The PDK used here is IHP SG13G2 with a modified .lib file: the timing, capacitance and power values were changed, while the .lef, .gds and wire RC files are unchanged. All results below are for the modified .lib, and differ from what the original PDK gives.

## src/rtl/exec_controller.sv

```systemverilog
// Execution sequencer: turns debounced step/run switches into a one-cycle CPU clock
// enable, paces free-run mode and halts on a PC breakpoint or a jump-to-self loop.
module exec_controller #(
   parameter int unsigned DEBOUNCE_CYCLES = 500000,
   parameter int unsigned RUN_DIV         = 25000000
) (
   input  logic        clk,
   input  logic        reset,
   input  logic        step_btn,
   input  logic        run_sw,
   input  logic        bp_en,
   input  logic [7:0]  bp_addr,
   input  logic [7:0]  pc,
   output logic        cpu_ce,
   output logic        halted,
   output logic [15:0] cycle_count,
   output logic [2:0]  state
);

   localparam int unsigned DB_W  = $clog2(DEBOUNCE_CYCLES + 1);
   localparam int unsigned DIV_W = $clog2(RUN_DIV + 1);
   localparam logic [DB_W-1:0]  DB_LAST  = DB_W'(DEBOUNCE_CYCLES - 1);
   localparam logic [DIV_W-1:0] DIV_LAST = DIV_W'(RUN_DIV - 1);

   typedef enum logic [2:0] {
      ST_IDLE     = 3'b000,
      ST_EXEC     = 3'b001,
      ST_CHECK    = 3'b010,
      ST_RUN_WAIT = 3'b011,
      ST_HALT     = 3'b100
   } state_e;

   // Switch path, bit 0 = step, bit 1 = run.
   logic [1:0]            sw_raw;
   logic [1:0]            meta_q;
   logic [1:0]            sync_q;
   logic [1:0]            deb_q, deb_d;
   logic [1:0][DB_W-1:0]  db_cnt_q, db_cnt_d;
   logic                  step_dly_q;
   logic                  step_edge;
   logic                  run_deb;

   // Sequencer.
   state_e                state_q, state_d;
   logic                  mode_run_q, mode_run_d;
   logic [DIV_W-1:0]      div_q, div_d;
   logic [7:0]            prev_pc_q, prev_pc_d;
   logic [15:0]           cnt_q, cnt_d;

   assign sw_raw    = {run_sw, step_btn};
   assign step_edge = deb_q[0] & ~step_dly_q;
   assign run_deb   = deb_q[1];

   always_ff @(posedge clk or posedge reset) begin
      if (reset) begin
         meta_q     <= '0;
         sync_q     <= '0;
         deb_q      <= '0;
         db_cnt_q   <= '0;
         step_dly_q <= 1'b0;
      end else begin
         meta_q     <= sw_raw;
         sync_q     <= meta_q;
         deb_q      <= deb_d;
         db_cnt_q   <= db_cnt_d;
         step_dly_q <= deb_q[0];
      end
   end

   // A level is accepted only after DEBOUNCE_CYCLES consecutive cycles of disagreement.
   always_comb begin
      deb_d    = deb_q;
      db_cnt_d = '0;
      for (int i = 0; i < 2; i++) begin
         if (sync_q[i] != deb_q[i]) begin
            if (db_cnt_q[i] == DB_LAST) begin
               deb_d[i] = sync_q[i];
            end else begin
               db_cnt_d[i] = db_cnt_q[i] + DB_W'(1);
            end
         end
      end
   end

   always_ff @(posedge clk or posedge reset) begin
      if (reset) begin
         state_q    <= ST_IDLE;
         mode_run_q <= 1'b0;
         div_q      <= '0;
         prev_pc_q  <= '0;
         cnt_q      <= '0;
      end else begin
         state_q    <= state_d;
         mode_run_q <= mode_run_d;
         div_q      <= div_d;
         prev_pc_q  <= prev_pc_d;
         cnt_q      <= cnt_d;
      end
   end

   always_comb begin
      state_d    = state_q;
      mode_run_d = mode_run_q;
      div_d      = div_q;
      prev_pc_d  = prev_pc_q;
      cnt_d      = cnt_q;
      unique case (state_q)
         ST_IDLE: begin
            if (run_deb) begin
               state_d    = ST_RUN_WAIT;
               mode_run_d = 1'b1;
               div_d      = '0;
            end else if (step_edge) begin
               state_d    = ST_EXEC;
               mode_run_d = 1'b0;
            end
         end
         ST_RUN_WAIT: begin
            div_d = div_q + DIV_W'(1);
            if (!run_deb) begin
               state_d = ST_IDLE;
            end else if (div_q == DIV_LAST) begin
               state_d = ST_EXEC;
            end
         end
         ST_EXEC: begin
            prev_pc_d = pc;
            if (cnt_q != 16'hFFFF) begin
               cnt_d = cnt_q + 16'd1;
            end
            state_d = ST_CHECK;
         end
         ST_CHECK: begin
            // pc here already reflects the instruction just executed.
            if (pc == prev_pc_q) begin
               state_d = ST_HALT;
            end else if (bp_en && (pc == bp_addr)) begin
               state_d = ST_HALT;
            end else if (mode_run_q && run_deb) begin
               state_d = ST_RUN_WAIT;
               div_d   = '0;
            end else begin
               state_d = ST_IDLE;
            end
         end
         ST_HALT: begin
            if (step_edge) begin
               state_d = ST_IDLE;
            end
         end
         default: state_d = ST_IDLE;
      endcase
   end

   always_comb begin
      cpu_ce = (state_q == ST_EXEC);
      halted = (state_q == ST_HALT);
      state  = state_q;
   end

   assign cycle_count = cnt_q;

   a_ce_single: assert property (@(posedge clk) disable iff (reset) cpu_ce |=> !cpu_ce);
   a_ce_not_halted: assert property (@(posedge clk) disable iff (reset) !(cpu_ce && halted));

endmodule

```

## config.mk

```make
export PLATFORM = ihp-sg13g2
export DESIGN_NAME = exec_controller
export DESIGN_NICKNAME = d
export VERILOG_FILES = /design/src/rtl/exec_controller.sv
export SDC_FILE = /design/constraint.sdc
export NUM_CORES = 1
export LEC_CHECK = 0
export BUFFER_PORTS_ARGS = -buffer_cell sg13g2_buf_2
export CORE_MARGIN = 20
export CORE_UTILIZATION = 50
export DETAILED_ROUTE_END_ITERATION = 6
export HOLD_SLACK_MARGIN = 0.02
export LIB_FILES = /design/modified/sg13g2_stdcell_typ_1p20V_25C.lib
export PLACE_DENSITY = 0.7
export SLEW_MARGIN = 20
export SYNTH_ARGS = -nofsm -noshare
export SYNTH_HDL_FRONTEND = slang
export SYNTH_SLANG_ARGS = --single-unit
```

## constraint.sdc

```tcl
create_clock -name clk -period 2.45 [get_ports clk]
set_input_delay 0.1225 -clock clk [delete_from_list [all_inputs] [get_ports clk]]
set_output_delay 0.1225 -clock clk [all_outputs]
set_load 0.1 [all_outputs]
```

## ihp-sg13g2_excerpts/config.mk

```make
# Some lines of ihp-sg13g2/config.mk
# The design's config.mk overrides what is set with ?=.
export DONT_USE_CELLS += \
sg13g2_lgcp_1 \
sg13g2_sighold \
sg13g2_slgcp_1 \
sg13g2_dfrbp_2
export CORE_MARGIN ?= 17.5
export PLACE_DENSITY ?= 0.65
export MIN_ROUTING_LAYER    ?= Metal2
export MAX_ROUTING_LAYER    ?= Metal5
```

## ihp-sg13g2_excerpts/tech.lef

```lef
# Some lines of ihp-sg13g2/lef/sg13g2_tech.lef
LAYER Metal1
  TYPE ROUTING ;
  DIRECTION HORIZONTAL ;
  PITCH 0.42 ;
  WIDTH 0.16 ;
END Metal1
LAYER Metal2
  TYPE ROUTING ;
  DIRECTION VERTICAL ;
  PITCH 0.48 ;
  WIDTH 0.20 ;
END Metal2
LAYER Metal3
  TYPE ROUTING ;
  DIRECTION HORIZONTAL ;
  PITCH 0.42 ;
  WIDTH 0.20 ;
END Metal3
LAYER Metal4
  TYPE ROUTING ;
  DIRECTION VERTICAL ;
  PITCH 0.48 ;
  WIDTH 0.20 ;
END Metal4
LAYER Metal5
  TYPE ROUTING ;
  DIRECTION HORIZONTAL ;
  PITCH 0.42 ;
  WIDTH 0.20 ;
END Metal5
# Some lines of ihp-sg13g2/lef/sg13g2_stdcell.lef
SITE CoreSite
  CLASS CORE ;
  SIZE 0.48 BY 3.78 ;
END CoreSite
```

## ihp-sg13g2_excerpts/setRC.tcl

```tcl
# Some lines of ihp-sg13g2/setRC.tcl
# Resistance in kohm and capacitance in pF, per um of wire. Final timing uses extracted values instead.
set_layer_rc -layer Metal2 -resistance 2.53519E-03 -capacitance 1.69121E-04
set_layer_rc -layer Metal3 -resistance 1.54329E-03 -capacitance 1.82832E-04
set_layer_rc -layer Metal4 -resistance 6.31424E-04 -capacitance 1.66454E-04
set_layer_rc -layer Metal5 -resistance 6.84051E-04 -capacitance 8.57431E-05
set_wire_rc -signal -resistance 2.07259E-03 -capacitance 1.73072E-04
set_wire_rc -clock -resistance 2.48603E-03 -capacitance 1.44812E-04
```

## ihp-sg13g2_excerpts/modified/cells.lib

```liberty
/* modified .lib (not the original values) */
/* An excerpt, not the whole library; the values are the modified ones that the flow read. It holds,
   for a selection of cell families, the type with the most total area after synthesis of the first
   run. Some cells of the worst setup path after synthesis of the first run are included. Delay
   tables are given for some arcs of that path, cut to the rows and columns near its slews and
   loads. Of an arc's conditions, only those that set its delay on the path are kept. The other
   tables are samples, cut to their first index points. Everything else is left out. */
/* /design/modified/sg13g2_stdcell_typ_1p20V_25C.lib (modified) */
library (sg13g2_stdcell_typ_1p20V_25C) {
  delay_model : table_lookup;
  capacitive_load_unit (1,pf);
  leakage_power_unit : "1pW";
  time_unit : "1ns";
  voltage_unit : "1V";
  nom_voltage : 1.2;
  power_lut_template (POWER_7x7ds1) {
    variable_1 : input_transition_time;
    variable_2 : total_output_net_capacitance;
  }
  lu_table_template (TIMING_DELAY_7x7ds1) {
    variable_1 : input_net_transition;
    variable_2 : total_output_net_capacitance;
  }
  power_lut_template (passive_POWER_7x1ds1) {
    variable_1 : input_transition_time;
  }
  cell (sg13g2_a21oi_1) {
    area : 9.072;
    cell_leakage_power : 76.6996;
    pin (Y) {
      direction : "output";
      function : "!((A1*A2)+B1)";
      max_capacitance : 0.3;
      timing () {
        related_pin : "A1";
        timing_sense : negative_unate;
        timing_type : combinational;
        cell_rise (TIMING_DELAY_7x7ds1) {
          index_1 ("0.0186, 0.0966");
          index_2 ("0.001, 0.0234");
          values ( \
            "0.0295534, 0.112583", \
            "0.0457681, 0.133032" \
          );
        }
      }
    }
    pin (A1) {
      direction : "input";
      capacitance : 0.00313448;
      rise_capacitance : 0.00310536;
      fall_capacitance : 0.0031636;
    }
    pin (A2) {
      direction : "input";
      capacitance : 0.00317147;
      rise_capacitance : 0.00321965;
      fall_capacitance : 0.00312329;
    }
    pin (B1) {
      direction : "input";
      capacitance : 0.00299342;
      rise_capacitance : 0.00306675;
      fall_capacitance : 0.0029201;
    }
  }
  cell (sg13g2_and2_1) {
    area : 9.072;
    cell_leakage_power : 99.0792;
    pin (X) {
      direction : "output";
      function : "(A*B)";
      max_capacitance : 0.3;
      timing () {
        related_pin : "B";
        timing_sense : positive_unate;
        timing_type : combinational;
        cell_rise (TIMING_DELAY_7x7ds1) {
          index_1 ("0.0966, 0.174, 0.3294");
          index_2 ("0.001, 0.0234, 0.039");
          values ( \
            "0.07939, 0.133703, 0.167747", \
            "0.0958308, 0.151078, 0.185167", \
            "0.119546, 0.176762, 0.21079" \
          );
        }
      }
    }
    pin (A) {
      direction : "input";
      capacitance : 0.0022883;
      rise_capacitance : 0.00228993;
      fall_capacitance : 0.00228667;
    }
    pin (B) {
      direction : "input";
      capacitance : 0.00228251;
      rise_capacitance : 0.00233055;
      fall_capacitance : 0.00223447;
    }
  }
  cell (sg13g2_buf_2) {
    area : 9.072;
    pin (X) {
      direction : "output";
      function : "A";
      max_capacitance : 0.6;
      timing () {
        related_pin : "A";
        timing_sense : positive_unate;
        timing_type : combinational;
        cell_rise (TIMING_DELAY_7x7ds1) {
          index_1 ("0.174, 0.3294");
          index_2 ("0.001, 0.0468, 0.078");
          values ( \
            "0.131861, 0.21328, 0.262319", \
            "0.171127, 0.257283, 0.305523" \
          );
        }
      }
    }
    pin (A) {
      direction : "input";
      capacitance : 0.00303834;
      rise_capacitance : 0.00308908;
      fall_capacitance : 0.0029876;
    }
  }
  cell (sg13g2_buf_8) {
    area : 23.5872;
    cell_leakage_power : 568.006;
    pin (X) {
      direction : "output";
      function : "A";
      max_capacitance : 2.4;
    }
    pin (A) {
      direction : "input";
      capacitance : 0.0099363;
      rise_capacitance : 0.0101023;
      fall_capacitance : 0.00977036;
    }
  }
  cell (sg13g2_dfrbpq_1) {
    area : 48.9888;
    cell_leakage_power : 260.363;
    pin (Q) {
      direction : "output";
      function : "IQ";
      max_capacitance : 0.3;
      timing () {
        related_pin : "CLK";
        timing_sense : non_unate;
        timing_type : rising_edge;
        cell_rise (TIMING_DELAY_7x7ds1) {
          index_1 ("0.0186, 0.0966, 0.174");
          index_2 ("0.0648, 0.108");
          values ( \
            "0.198678, 0.269208", \
            "0.221041, 0.291618", \
            "0.236101, 0.306656" \
          );
        }
      }
    }
    pin (CLK) {
      direction : "input";
      capacitance : 0.0034344;
      rise_capacitance : 0.00368199;
      fall_capacitance : 0.00314555;
      internal_power () {
        rise_power (passive_POWER_7x1ds1) {
          index_1 ("0.0186, 0.0966");
          values ( \
            "0.0109363, 0.0105539" \
          );
        }
      }
    }
    pin (D) {
      direction : "input";
      capacitance : 0.00176033;
      rise_capacitance : 0.00174782;
      fall_capacitance : 0.00177285;
    }
    pin (RESET_B) {
      direction : "input";
      capacitance : 0.00630746;
      rise_capacitance : 0.00631977;
      fall_capacitance : 0.00629719;
    }
    ff (IQ,IQN) {
      clear : "RESET_B'";
      clocked_on : "CLK";
      next_state : "D";
    }
  }
  cell (sg13g2_inv_1) {
    area : 5.4432;
    cell_leakage_power : 48.5125;
    pin (Y) {
      direction : "output";
      function : "!(A)";
      max_capacitance : 0.3;
      timing () {
        related_pin : "A";
        timing_sense : negative_unate;
        timing_type : combinational;
        cell_rise (TIMING_DELAY_7x7ds1) {
          index_1 ("0.0186, 0.0966, 0.174");
          index_2 ("0.001, 0.0234, 0.039");
          values ( \
            "0.0123388, 0.0509381, 0.0768822", \
            "0.0239, 0.0764274, 0.103405", \
            "0.0296756, 0.096618, 0.126742" \
          );
        }
      }
    }
    pin (A) {
      direction : "input";
      capacitance : 0.00344094;
      rise_capacitance : 0.00350304;
      fall_capacitance : 0.00337885;
    }
  }
  cell (sg13g2_mux2_1) {
    area : 18.144;
    cell_leakage_power : 197.071;
    pin (X) {
      direction : "output";
      function : "(!S*A0)+(S*A1)";
      max_capacitance : 0.3;
      timing () {
        related_pin : "A0";
        timing_sense : positive_unate;
        timing_type : combinational;
        cell_rise (TIMING_DELAY_7x7ds1) {
          index_1 ("0.0186, 0.0966");
          index_2 ("0.001, 0.0234");
          values ( \
            "0.0824283, 0.156109", \
            "0.119481, 0.193509" \
          );
        }
      }
    }
    pin (A0) {
      direction : "input";
      capacitance : 0.00289177;
      rise_capacitance : 0.00293593;
      fall_capacitance : 0.0028476;
    }
    pin (A1) {
      direction : "input";
      capacitance : 0.00299999;
      rise_capacitance : 0.00304398;
      fall_capacitance : 0.00295601;
    }
    pin (S) {
      direction : "input";
      capacitance : 0.00525232;
      rise_capacitance : 0.00530045;
      fall_capacitance : 0.00520419;
    }
  }
  cell (sg13g2_nand2_1) {
    area : 7.2576;
    pin (Y) {
      direction : "output";
      function : "!(A*B)";
      max_capacitance : 0.3;
      timing () {
        related_pin : "B";
        timing_sense : negative_unate;
        timing_type : combinational;
        cell_fall (TIMING_DELAY_7x7ds1) {
          index_1 ("0.0186, 0.0966, 0.174");
          index_2 ("0.001, 0.0234");
          values ( \
            "0.0382164, 0.139711", \
            "0.0650669, 0.179915", \
            "0.0806286, 0.214031" \
          );
        }
      }
    }
    pin (A) {
      direction : "input";
      capacitance : 0.0034054;
      rise_capacitance : 0.00345462;
      fall_capacitance : 0.00335618;
    }
    pin (B) {
      direction : "input";
      capacitance : 0.00351418;
      rise_capacitance : 0.00365332;
      fall_capacitance : 0.00337504;
    }
  }
  cell (sg13g2_nand3_1) {
    area : 9.072;
    cell_leakage_power : 47.0798;
    pin (Y) {
      direction : "output";
      function : "!(A*B*C)";
      max_capacitance : 0.3;
    }
    pin (A) {
      direction : "input";
      capacitance : 0.00339813;
      rise_capacitance : 0.00344057;
      fall_capacitance : 0.00335568;
    }
    pin (B) {
      direction : "input";
      capacitance : 0.0035512;
      rise_capacitance : 0.00367559;
      fall_capacitance : 0.0034268;
    }
    pin (C) {
      direction : "input";
      capacitance : 0.00351542;
      rise_capacitance : 0.00365829;
      fall_capacitance : 0.00337255;
    }
  }
  cell (sg13g2_nor2_1) {
    area : 7.2576;
    cell_leakage_power : 65.5096;
    pin (Y) {
      direction : "output";
      function : "!(A+B)";
      max_capacitance : 0.3;
      internal_power () {
        related_pin : "B";
        rise_power (POWER_7x7ds1) {
          index_1 ("0.0186, 0.0966");
          index_2 ("0.001, 0.0234, 0.039");
          values ( \
            "0.00251203, 0.00298187, 0.00298469", \
            "0.00241821, 0.00269703, 0.00273697" \
          );
        }
      }
    }
    pin (A) {
      direction : "input";
      capacitance : 0.00310149;
      rise_capacitance : 0.00307242;
      fall_capacitance : 0.00313056;
    }
    pin (B) {
      direction : "input";
      capacitance : 0.00297744;
      rise_capacitance : 0.00305263;
      fall_capacitance : 0.00290225;
    }
  }
  cell (sg13g2_nor2b_1) {
    area : 9.072;
    pin (Y) {
      direction : "output";
      function : "!(A+!B_N)";
      max_capacitance : 0.3;
      timing () {
        related_pin : "B_N";
        timing_sense : positive_unate;
        timing_type : combinational;
        cell_rise (TIMING_DELAY_7x7ds1) {
          index_1 ("0.0186, 0.0966");
          index_2 ("0.001, 0.0234, 0.039");
          values ( \
            "0.0618259, 0.174751, 0.251975", \
            "0.0906689, 0.203807, 0.281268" \
          );
        }
      }
    }
    pin (A) {
      direction : "input";
      capacitance : 0.00298195;
      rise_capacitance : 0.00305733;
      fall_capacitance : 0.00290657;
    }
    pin (B_N) {
      direction : "input";
      capacitance : 0.00231125;
      rise_capacitance : 0.00234205;
      fall_capacitance : 0.00228045;
    }
  }
  cell (sg13g2_o21ai_1) {
    area : 9.072;
    cell_leakage_power : 101.312;
    pin (Y) {
      direction : "output";
      function : "!((A1+A2)*B1)";
      max_capacitance : 0.3;
      timing () {
        related_pin : "A1";
        timing_sense : negative_unate;
        timing_type : combinational;
        cell_rise (TIMING_DELAY_7x7ds1) {
          index_1 ("0.0186, 0.0966");
          index_2 ("0.001, 0.0234, 0.039");
          values ( \
            "0.0474575, 0.158775, 0.234999", \
            "0.0676973, 0.181783, 0.258207" \
          );
        }
      }
    }
    pin (A1) {
      direction : "input";
      capacitance : 0.00320297;
      rise_capacitance : 0.00329097;
      fall_capacitance : 0.00311497;
    }
    pin (A2) {
      direction : "input";
      capacitance : 0.00317357;
      rise_capacitance : 0.00335116;
      fall_capacitance : 0.00299598;
    }
    pin (B1) {
      direction : "input";
      capacitance : 0.00304915;
      rise_capacitance : 0.00313464;
      fall_capacitance : 0.00296366;
    }
  }
  cell (sg13g2_or2_1) {
    area : 9.072;
    cell_leakage_power : 60.8944;
    pin (X) {
      direction : "output";
      function : "(A+B)";
      max_capacitance : 0.3;
      timing () {
        related_pin : "A";
        timing_sense : positive_unate;
        timing_type : combinational;
        cell_rise (TIMING_DELAY_7x7ds1) {
          index_1 ("0.0186, 0.0966, 0.174");
          index_2 ("0.001, 0.0234, 0.039");
          values ( \
            "0.0580577, 0.126011, 0.170747", \
            "0.0963363, 0.164829, 0.209619", \
            "0.121022, 0.19041, 0.235158" \
          );
        }
      }
    }
    pin (A) {
      direction : "input";
      capacitance : 0.00237;
      rise_capacitance : 0.00236093;
      fall_capacitance : 0.00237906;
    }
    pin (B) {
      direction : "input";
      capacitance : 0.00220524;
      rise_capacitance : 0.002255;
      fall_capacitance : 0.00215546;
    }
  }
  cell (sg13g2_xnor2_1) {
    area : 14.5152;
    cell_leakage_power : 167.5;
    pin (Y) {
      direction : "output";
      function : "!(A^B)";
      max_capacitance : 0.3;
      timing () {
        related_pin : "B";
        timing_sense : positive_unate;
        timing_type : combinational;
        when : "A";
        cell_fall (TIMING_DELAY_7x7ds1) {
          index_1 ("0.0966, 0.174, 0.3294");
          index_2 ("0.001, 0.0234");
          values ( \
            "0.112275, 0.213431", \
            "0.134728, 0.237133", \
            "0.166919, 0.272175" \
          );
        }
      }
      internal_power () {
        related_pin : "B";
        rise_power (POWER_7x7ds1) {
          index_1 ("0.0186, 0.0966");
          index_2 ("0.001, 0.0234");
          values ( \
            "0.00620463, 0.00617885", \
            "0.00594163, 0.00606459" \
          );
        }
      }
    }
    pin (A) {
      direction : "input";
      capacitance : 0.00483474;
      rise_capacitance : 0.00486328;
      fall_capacitance : 0.0048062;
    }
    pin (B) {
      direction : "input";
      capacitance : 0.00437595;
      rise_capacitance : 0.00439426;
      fall_capacitance : 0.00435763;
    }
  }
}
```

# results with the modified .lib
# == The excerpt's cells in the synthesized netlist of the first run ==
# synth_cells_by_type
cell_type,n,area_um2
dfrbpq_1,98,4800.9
nor2_1,66,479.0
xnor2_1,33,479.0
mux2_1,16,290.3
nand3_1,28,254.0
nand2_1,33,239.5
a21oi_1,23,208.7
o21ai_1,21,190.5
inv_1,32,174.2
and2_1,16,145.2
buf_8,4,94.3
buf_2,8,72.6
nor2b_1,5,45.4
or2_1,4,36.3
types not in the excerpt (19),138,1658.1
total,525,9167.9

# == Slew, load and delay along the worst setup path after synthesis of the first run ==
# Ideal clock, no wire load.
# synth_path_start
path_type,flip-flop to flip-flop
launch_clock_arrival_ns,0.0000
# synth_arcs
cell_type,arc,edge_in_out,input_transition_ns,output_load_pF,arc_delay_ns,out_arrival_ns
dfrbpq_1,CLK to Q,rise to rise,0.0000,0.1031,0.2558,0.2558
buf_2,A to X,rise to rise,0.2493,0.0250,0.1947,0.4506
nor2b_1,B_N to Y,rise to rise,0.0765,0.0096,0.1268,0.5774
nand2_1,B to Y,rise to fall,0.0889,0.0030,0.0725,0.6499
buf_2,A to X,fall to fall,0.0408,0.0413,0.1410,0.7909
nor4_2,A to Y,fall to rise,0.0832,0.0141,0.1817,0.9725
and2_1,B to X,rise to rise,0.1737,0.0118,0.1224,1.0949
nand3_1,C to Y,rise to fall,0.0492,0.0044,0.0958,1.1907
xnor2_1,B to Y,fall to fall,0.1110,0.0018,0.1199,1.3106
# synth_capture
arrival_ns,1.3106
required_ns,2.3718
path_slack_ns,1.0611

# results with the modified .lib
==> results of run 1 <==
registers in the layout, summed over array words and instances, names as in the netlist:
signal / flops
meta_q: 2
state: 3
mode_run_q: 1
deb_q: 2
step_dly_q: 1
prev_pc_q: 8
db_cnt_q: 38
sync_q: 2
cycle_count: 16
div_q: 25
synthesized netlist by cell type:
cell type / count
dfrbpq_1: 98
nor2_1: 66
nand2_1: 33
xnor2_1: 33
inv_1: 32
xor2_1: 32
nand3_1: 28
a21oi_1: 23
o21ai_1: 21
nand4_1: 19
and2_1: 16
mux2_1: 16
nor4_1: 14
nor3_1: 13
a21o_1: 11
buf_1: 9
nand2b_1: 9
buf_2: 8
a22oi_1: 6
and4_1: 6
nor2b_1: 5
buf_4: 4
buf_8: 4
nor3_2: 4
or2_1: 4
and3_1: 3
nor2_2: 2
a21oi_2: 1
mux2_2: 1
nand2_2: 1
nand3b_1: 1
nor4_2: 1
or4_1: 1
logic make-up (layout without fill, tap and decap cells):
group,count (synthesis),in the layout,synth area share (%)
and+or+nand+nor,226,226,22.15
DFF,98,98,52.37
xor gates and xnor gates,65,65,10.29
AOI/OAI and AO/OA,62,62,6.746
buffers and inverters,57,146,5.066
muxes,17,17,3.384
cell type report:
type | instances | area (µm²) | area share, %
Clock buffer | 17 | 391.9 | 3.871
Inverter | 32 | 174.2 | 1.720
Clock inverter | 14 | 76.20 | 0.7527
Timing Repair Buffer | 83 | 778.4 | 7.688
Sequential cell | 98 | 4801 | 47.42
Multi-Input combinational cell | 370 | 3903 | 38.55
tightest hold or removal path: cells and delay by family:
kind                   cells  cell delay (ns)
AOI/OAI and AO/OA          2             0.15
and+or+nand+nor            2             0.14
buffers and inverters      1             0.06
final timing paths:
path                             endpoint       from  cells past startpoint
setup / recovery                   cpu_ce   state[0]                      5
hold / removal                   state[0]      bp_en                      5
setup reg to reg                div_q[17]   div_q[0]                      6
hold reg to reg                 sync_q[0]  meta_q[0]                      0
max in group asynchronous  cycle_count[6]      reset                      6
min in group asynchronous    db_cnt_q[15]      reset                      3
power groups by stage:
stage	combinational, W	sequential (W)	clock, W
CTS	0.0000891	0.00211	0.00111
finish	0.0000886	0.00212	0.00109
floorplan	0.0000426	0.00215	0
detailed placement	0.0000755	0.00214	0
global placement	0.0000741	0.00214	0
global route	0.0000983	0.00211	0.00117
per-layer routing:
layer / global-route usage (%) / vias to the layer above / wire length, µm
Metal1: - / 2014 / -
Metal2: 16.87 / 1726 / 7880
Metal3: 10.17 / 47 / 6263
Metal4: 0 / 0 / 201
Metal5: 0 / - / 0
metrics by stage:
stage	setup slack, ns	total power (W)
finish	0.9548	0.003295
floorplan	1.035	0.002189
global route	0.7985	0.003384
global placement	1.174	0.002218
detailed placement	1.160	0.002220
CTS	0.9099	0.003316
==> reports/qor.yml, run 1 <==
clock_tree:
  cts_htree_levels: 4
  clock_latency_ns: 0.41
  clkSinkCount: 98
  post-cts-setup-buffer-count: 0
  tritoncts.num_buffers: 17
  ctsLongestPathBuffers: 2
  clkTransAtPathRegs_ns: 0.04
  hold_buffers: 11
  cts-root-buf: "buf_4"
  cts_resized: 0
  cts_tree: "built"
sta:
  period_needed_ns: 1.495
  fmax_mhz: 668.8
  relSlewSlack_pct: 83.54
  setup_viol: 0
  fin_setup_tns_ns: 0
  drv_fanout: 1
  finalClockSkew_ns: 0.009011
  worst_pin_slew_ns: 0.4126
  hold_violations: 0
  finalMaxSlewViolations: 0
  timing.final.crit_share_pct: 61.03
  hold_slack_ns: 0.07606
  rsz0062_at_grt: "no"
synthesis:
  ys_seq_area_share_pct: 52.37
  ys_top_cells_by_area: "dfrbpq_1 52%, nor2_1 5.2%, xnor2_1 5.2%, xor2_1 5.1%, mux2_1 3.2%"
  avgSynthCellArea_um2: 17.46
  synth_largest_area_cell: "dfrbpq_1"
  ys_types: 33
  ys_ff_latch: 98
  syn_area_um2: 9168
  yosys_warnings: 1
  syn_inst: 525
  synthesis.nets: 546
  synth_top_area_share_pct: 52.37
floorplan:
  chipWidth_um: 175.4
  core_area_um2: 17840
  pin_count: 42
  dieArea_um2: 30770
  rows: 35
  n_tap_cell: 0
  fp.dieH_um: 175.4
  start_util_pct: 51.38
worst_setup_path:
  critPathMaxStageDelay_ns: 0.27
  path_buf_inv: 3
  rrSetupSlack_ns: 1.15
  worstPathCellList: "nor2b_1 > nand2_1 > buf_1 > inv_1 > buf_2"
  startpoint_type: "flip-flop"
  cp_max_fo: 8
  cp_top_family: "buffers and inverters"
  required_ns: 2.33
  worstPathArrival_ns: 1.37
  cp-end-kind: "primary output"
  crit_type: "reg -> out"
  slowest_stage: "buf_2"
power_and_ir_drop:
  comb_power_share_pct: 2.7
  switching_share_pct: 15.84
  power.density_nw_per_um2: 325.5
  power_frac_clock_pct: 33.1
  seqPwrFrac_pct: 64.2
  internal_power_w: 0.002773
  p_switching_w: 0.0005219
  ir_worst_vdd_mv: 7.841
  power_leakage_nw: 370.1
run_status:
  violations: "max-fanout violations"
  status: "finished, violations left"
final_layout:
  layout_common_cells: "98 x dfrbpq_1, 66 x nor2_1, 46 x inv_1"
  final_core_util_pct: 56.74
  fin_nets: 623
  layout_commonest_cell: "dfrbpq_1"
  fin_cells: 614
  fillCellCount: 929
  antenna_cells: 0
  layout-drive-gt1-share_pct: 11.24
  design_area_um2: 10120
  syn2layout_area_growth_pct: 10.43
placement:
  hpwl_mm: 10.43
  place_inst: 572
  io_buffers: 41
  place_congestion: 0.4988
  postPlaceCellArea_um2: 9477
grt:
  grt_remaining_overflow: 0
  grt_antenna_before_repair: 0
  grt_pass1_wl_mm: 23.75
  grt_pass1_vias: 3893
  grt_util_all_layers_pct: 6.563
  grt_max_degree: 17
detailed_routing:
  drc: 0
  viasPerCell: 6.168
  drt_wl_total_mm: 14.35
  vias: 3787
  drt_iter0_drc: 150
  ant_nets: 0
  dr.pass1.iters: 4
  wl_per_cell_um: 23.36
run:
  cap_violations: 0
min_path:
  hold_class: "in -> reg"
(Power assumes the default switching activity.)
==> run 2, diff against run 1 <==
==> constraint.sdc (replaced) <==
create_clock -name clk -period 1.4 [get_ports clk]
set_input_delay 0.07 -clock clk [delete_from_list [all_inputs] [get_ports clk]]
set_output_delay 0.07 -clock clk [all_outputs]
set_load 0.1 [all_outputs]
# results with the modified .lib
==> reports/qor.yml, run 2 (same netlist as run 1, synthesis figures left out) <==
min_path:
  holdPathStages: 0
  hp-start: "meta_q[0]"
  hold_class: "reg -> reg"
  min_to: "sync_q[0]"
worst_setup_path:
  crit-reg2reg-launch: "div_q[13]"
  required_ns: 1.33
  worstPathArrival_ns: 1.21
  rrSetupSlack_ns: 0.14
  cp-end-kind: "primary output"
  startpoint_type: "flip-flop"
  r2r_end: "div_q[24]"
  rr_worst_depth: 6
  cp_max_fo: 8
  crit_type: "reg -> out"
placement:
  postPlaceCellArea_um2: 9585
  hpwl_mm: 10.55
  place_congestion: 0.4914
  io_buffers: 41
grt:
  grt_pass1_vias: 3900
  grt_antenna_before_repair: 0
  grt_pass1_wl_mm: 23.33
  grt_util_all_layers_pct: 6.425
  grt_max_degree: 17
  grt_remaining_overflow: 0
floorplan:
  n_tap_cell: 0
  chipWidth_um: 175.4
  start_util_pct: 51.38
  pin_count: 42
  fp.dieH_um: 175.4
  dieArea_um2: 30770
  rows: 35
  core_area_um2: 17840
detailed_routing:
  wl_per_cell_um: 22.88
  drc: 0
  ant_nets: 0
  wl_metal3_mm: 6.098
  viasPerCell: 6.069
  metal2_length_mm: 7.901
  dr.pass1.iters: 4
  vias: 3781
  drt_iter0_drc: 159
  drt_wl_total_mm: 14.25
  dr_wl_metal4_um: 253
  top_layer_used: "Metal4"
clock_tree:
  cts_htree_levels: 4
  ctsLongestPathBuffers: 2
  cts_tree: "built"
  clock_latency_ns: 0.41
  tritoncts.num_buffers: 17
  clkTransAtPathRegs_ns: 0.05
  clkSinkCount: 98
  post-cts-setup-buffer-count: 0
  cts-root-buf: "buf_4"
sta:
  setup_viol: 0
  worst_pin_slew_ns: 0.3062
  period_needed_ns: 1.278
  fin_setup_tns_ns: 0
  drv_fanout: 1
  fmax_mhz: 782.5
  finalClockSkew_ns: 0.009108
  rsz0062_at_grt: "no"
  timing.final.crit_share_pct: 91.28
  relSlewSlack_pct: 87.79
  hold_violations: 0
  finalMaxSlewViolations: 0
final_layout:
  antenna_cells: 0
  largest_reg_flops: 38
  design_area_um2: 10260
  layout_common_cells: "98 x dfrbpq_1, 66 x nor2_1, 46 x inv_1"
  layout-drive-gt1-share_pct: 12.04
  fillCellCount: 915
  syn2layout_area_growth_pct: 11.95
  layout_commonest_cell: "dfrbpq_1"
  regMostFlops: "db_cnt_q"
  fin_nets: 632
power_and_ir_drop:
  ir_worst_vdd_mv: 8.234
  power.density_nw_per_um2: 562.5
  power_leakage_nw: 367.0
run:
  cap_violations: 0
run_status:
  violations: "max-fanout violations"
  status: "finished, violations left"
## run 2: how the worst max path moves through the flow
stage	slack [ns]	cells past startpoint	from	to
finish	0.12	5	state[0]	cpu_ce
global route	0.003	5	state[0]	cpu_ce
CTS	0.02	5	state[0]	cpu_ce
detailed placement	0.16	6	div_q[13]	div_q[24]
global placement	0.20	6	div_q[13]	div_q[24]
floorplan	0.01	8	state[0]	cycle_count[13]
## run 2: power by group
group          internal (W)  switching [W]
clock network       0.00109       0.000809
registers           0.00369      0.0000135
logic             0.0000826      0.0000859
total               0.00486       0.000908
## run 2: per-stage QoR
| step | util (%) | hold slack, ns | instances | setup WS, ns | total power (W) |
|---|---|---|---|---|---|
| floorplan | - | 0.08902 | 525 | 0.01114 | 0.003831 |
| global placement | 53.64 | 0.1085 | 578 | 0.1986 | 0.003892 |
| detailed placement | 53.72 | 0.1085 | 580 | 0.1634 | 0.003897 |
| CTS | 57.47 | 0.08316 | 623 | 0.01978 | 0.005828 |
| global route | 57.52 | 0.1114 | 623 | 0.002979 | 0.005941 |
| finish | 57.52 | 0.1170 | 623 | 0.1221 | 0.005773 |
## run 2: cell type report
type | count | area (µm²) | share of cell area [%]
Inverter | 32 | 174.2 | 1.697
Sequential cell | 98 | 4801 | 46.77
Timing Repair Buffer | 92 | 918.1 | 8.945
Clock buffer | 17 | 391.9 | 3.818
Clock inverter | 14 | 76.20 | 0.7424
Multi-Input combinational cell | 370 | 3903 | 38.02
## run 2: per-layer routing
layer	global-route usage (%)	up-vias
Metal1	-	2032
Metal2	16.34	1705
Metal3	10.09	44
Metal4	0	0
Metal5	0	-
## run 2: worst max-delay path: stages, from the launching register on
cell      delay, ns
dfrbpq_1       0.11
nor2b_1        0.12
nand2_1        0.13
buf_2          0.18
inv_1          0.10
buf_8          0.15
## run 2: repair_timing
item                                    in CTS  in global routing
gates resized for setup                      1                  1
endpoints found under the setup margin       1                  1
hold buffers                                12                  0
endpoints found under the hold margin       13                  0
==> run 3, diff against run 2 <==
==> constraint.sdc (replaced) <==
create_clock -name clk -period 1.6 [get_ports clk]
set_input_delay 0.08 -clock clk [delete_from_list [all_inputs] [get_ports clk]]
set_output_delay 0.08 -clock clk [all_outputs]
set_load 0.1 [all_outputs]
# results with the modified .lib
==> reports/qor.yml, run 3 (same netlist as run 1, synthesis figures left out) <==
run_status:
  status: "finished, violations left"
  violations: "max-fanout violations"
final_layout:
  syn2layout_area_growth_pct: 10.79
  regArea_um2: 4801
  layout_common_cells: "98 x dfrbpq_1, 66 x nor2_1, 46 x inv_1"
  largest_reg_flops: 38
  fin_nets: 627
  regMostFlops: "db_cnt_q"
  layout-drive-gt1-share_pct: 11.49
  design_area_um2: 10160
  fillCellCount: 949
  antenna_cells: 0
  layout_commonest_cell: "dfrbpq_1"
  multi_input_area_um2: 3903
worst_setup_path:
  cp-end-kind: "primary output"
  required_ns: 1.52
  cp_max_fo: 5
  crit_type: "reg -> out"
  crit-reg2reg-launch: "div_q[0]"
  worstPathArrival_ns: 1.27
  worstSetupStartpoint: "state[0]"
  startpoint_type: "flip-flop"
  rr_worst_depth: 6
clock_tree:
  clkSinkCount: 98
  cts_tree: "built"
  tritoncts.num_buffers: 17
  ctsLongestPathBuffers: 2
  cts_htree_levels: 4
  cts_resized: 0
  cts-root-buf: "buf_4"
  clkTransAtPathRegs_ns: 0.05
  clock_latency_ns: 0.41
sta:
  finalMaxSlewViolations: 0
  setup_viol: 0
  drv_fanout: 1
  hold_violations: 0
  worst_pin_slew_ns: 0.4062
  fmax_mhz: 741.2
  rsz0062_at_grt: "no"
  period_needed_ns: 1.349
  fin_setup_tns_ns: 0
  timing.final.crit_share_pct: 84.32
  finalClockSkew_ns: 0.004601
  relSlewSlack_pct: 83.80
floorplan:
  n_tap_cell: 0
  dieArea_um2: 30770
  pin_count: 42
  start_util_pct: 51.38
  chipWidth_um: 175.4
  core_area_um2: 17840
  rows: 35
  fp.dieH_um: 175.4
grt:
  grt_util_all_layers_pct: 6.403
  grt_antenna_before_repair: 0
  grt_pass1_vias: 3816
  grt_remaining_overflow: 0
  grt_pass1_wl_mm: 23.25
  grt_max_degree: 17
placement:
  io_buffers: 41
  hpwl_mm: 10.74
  place_congestion: 0.4893
  postPlaceCellArea_um2: 9509
power_and_ir_drop:
  power_leakage_nw: 364.3
  power_w: 0.005033
  power.density_nw_per_um2: 495.6
  ir_worst_vdd_mv: 12.33
detailed_routing:
  vias: 3759
  drt_wl_total_mm: 14.22
  drc: 0
  viasPerCell: 6.083
  wl_per_cell_um: 23.01
  ant_nets: 0
  drt_iter0_drc: 176
  dr.pass1.iters: 5
min_path:
  holdPathStages: 5
  hold_class: "in -> reg"
  hp-start: "bp_en"
run:
  cap_violations: 0
## run 3: cell count changes in the layout (fill, tap and decap cells not counted)
cell / before / now
buf_2: 43 / 44
buf_4: 3 / 1
buf_8: 19 / 16
dlygate4sd3_1: 12 / 11
## run 3: stage by stage
stage	setup slack, ns	utilization [%]	hold WS (ns)	instances
5_1_grt	0.1185	56.92	0.03577	618
2_1_floorplan	0.2111	-	0.09902	525
3_5_place_dp	0.2630	53.29	0.1135	576
3_3_place_gp	0.3184	53.25	0.1118	575
4_1_cts	0.2160	56.92	0.02760	618
6_report	0.2508	56.92	0.05252	618
## run 3: timing repair
action | in CTS | in global routing
endpoints found under the hold margin | 13 | 0
setup buffers | 0 | 0
hold buffers | 11 | 0
## run 3: where the power goes
group | switching [W] | internal (W)
Clock | 0.000700 | 0.000955
Combinational | 0.0000739 | 0.0000642
Sequential | 0.0000113 | 0.00323
## run 3: layout make-up
cell class	count	area share, %
flip-flops and latches	98	47.27
multi-input cells	370	38.42
repair buffers	87	7.985
clock buffers	17	3.859
inverters	32	1.715
clock inverters	14	0.7503
## run 3: critical path, cell delays in order, from the launching register on
cell and delay [ns]:
dfrbpq_1 0.11, nor2b_1 0.13, nand2_1 0.23, inv_1 0.12, buf_2 0.28
## run 3: metal layers
metal   track usage, %  vias up  routed length, µm
Metal1               -     2020                  -
Metal5               0        -                  0
Metal4               0        0                418
Metal3           9.869       58               6095
Metal2           16.53     1681               7707
## run 3: path summary, 6_finish.rpt
| path | endpoint | slack (ns) |
|---|---|---|
| worst max-delay path | cpu_ce | 0.25 |
| worst min-delay path | state[0] | 0.05 |
| worst max register to register | div_q[17] | 0.25 |
| worst min register to register | sync_q[1] | 0.12 |
| max in group asynchronous | db_cnt_q[3] | 0.50 |
| min in group asynchronous | sync_q[0] | 0.34 |
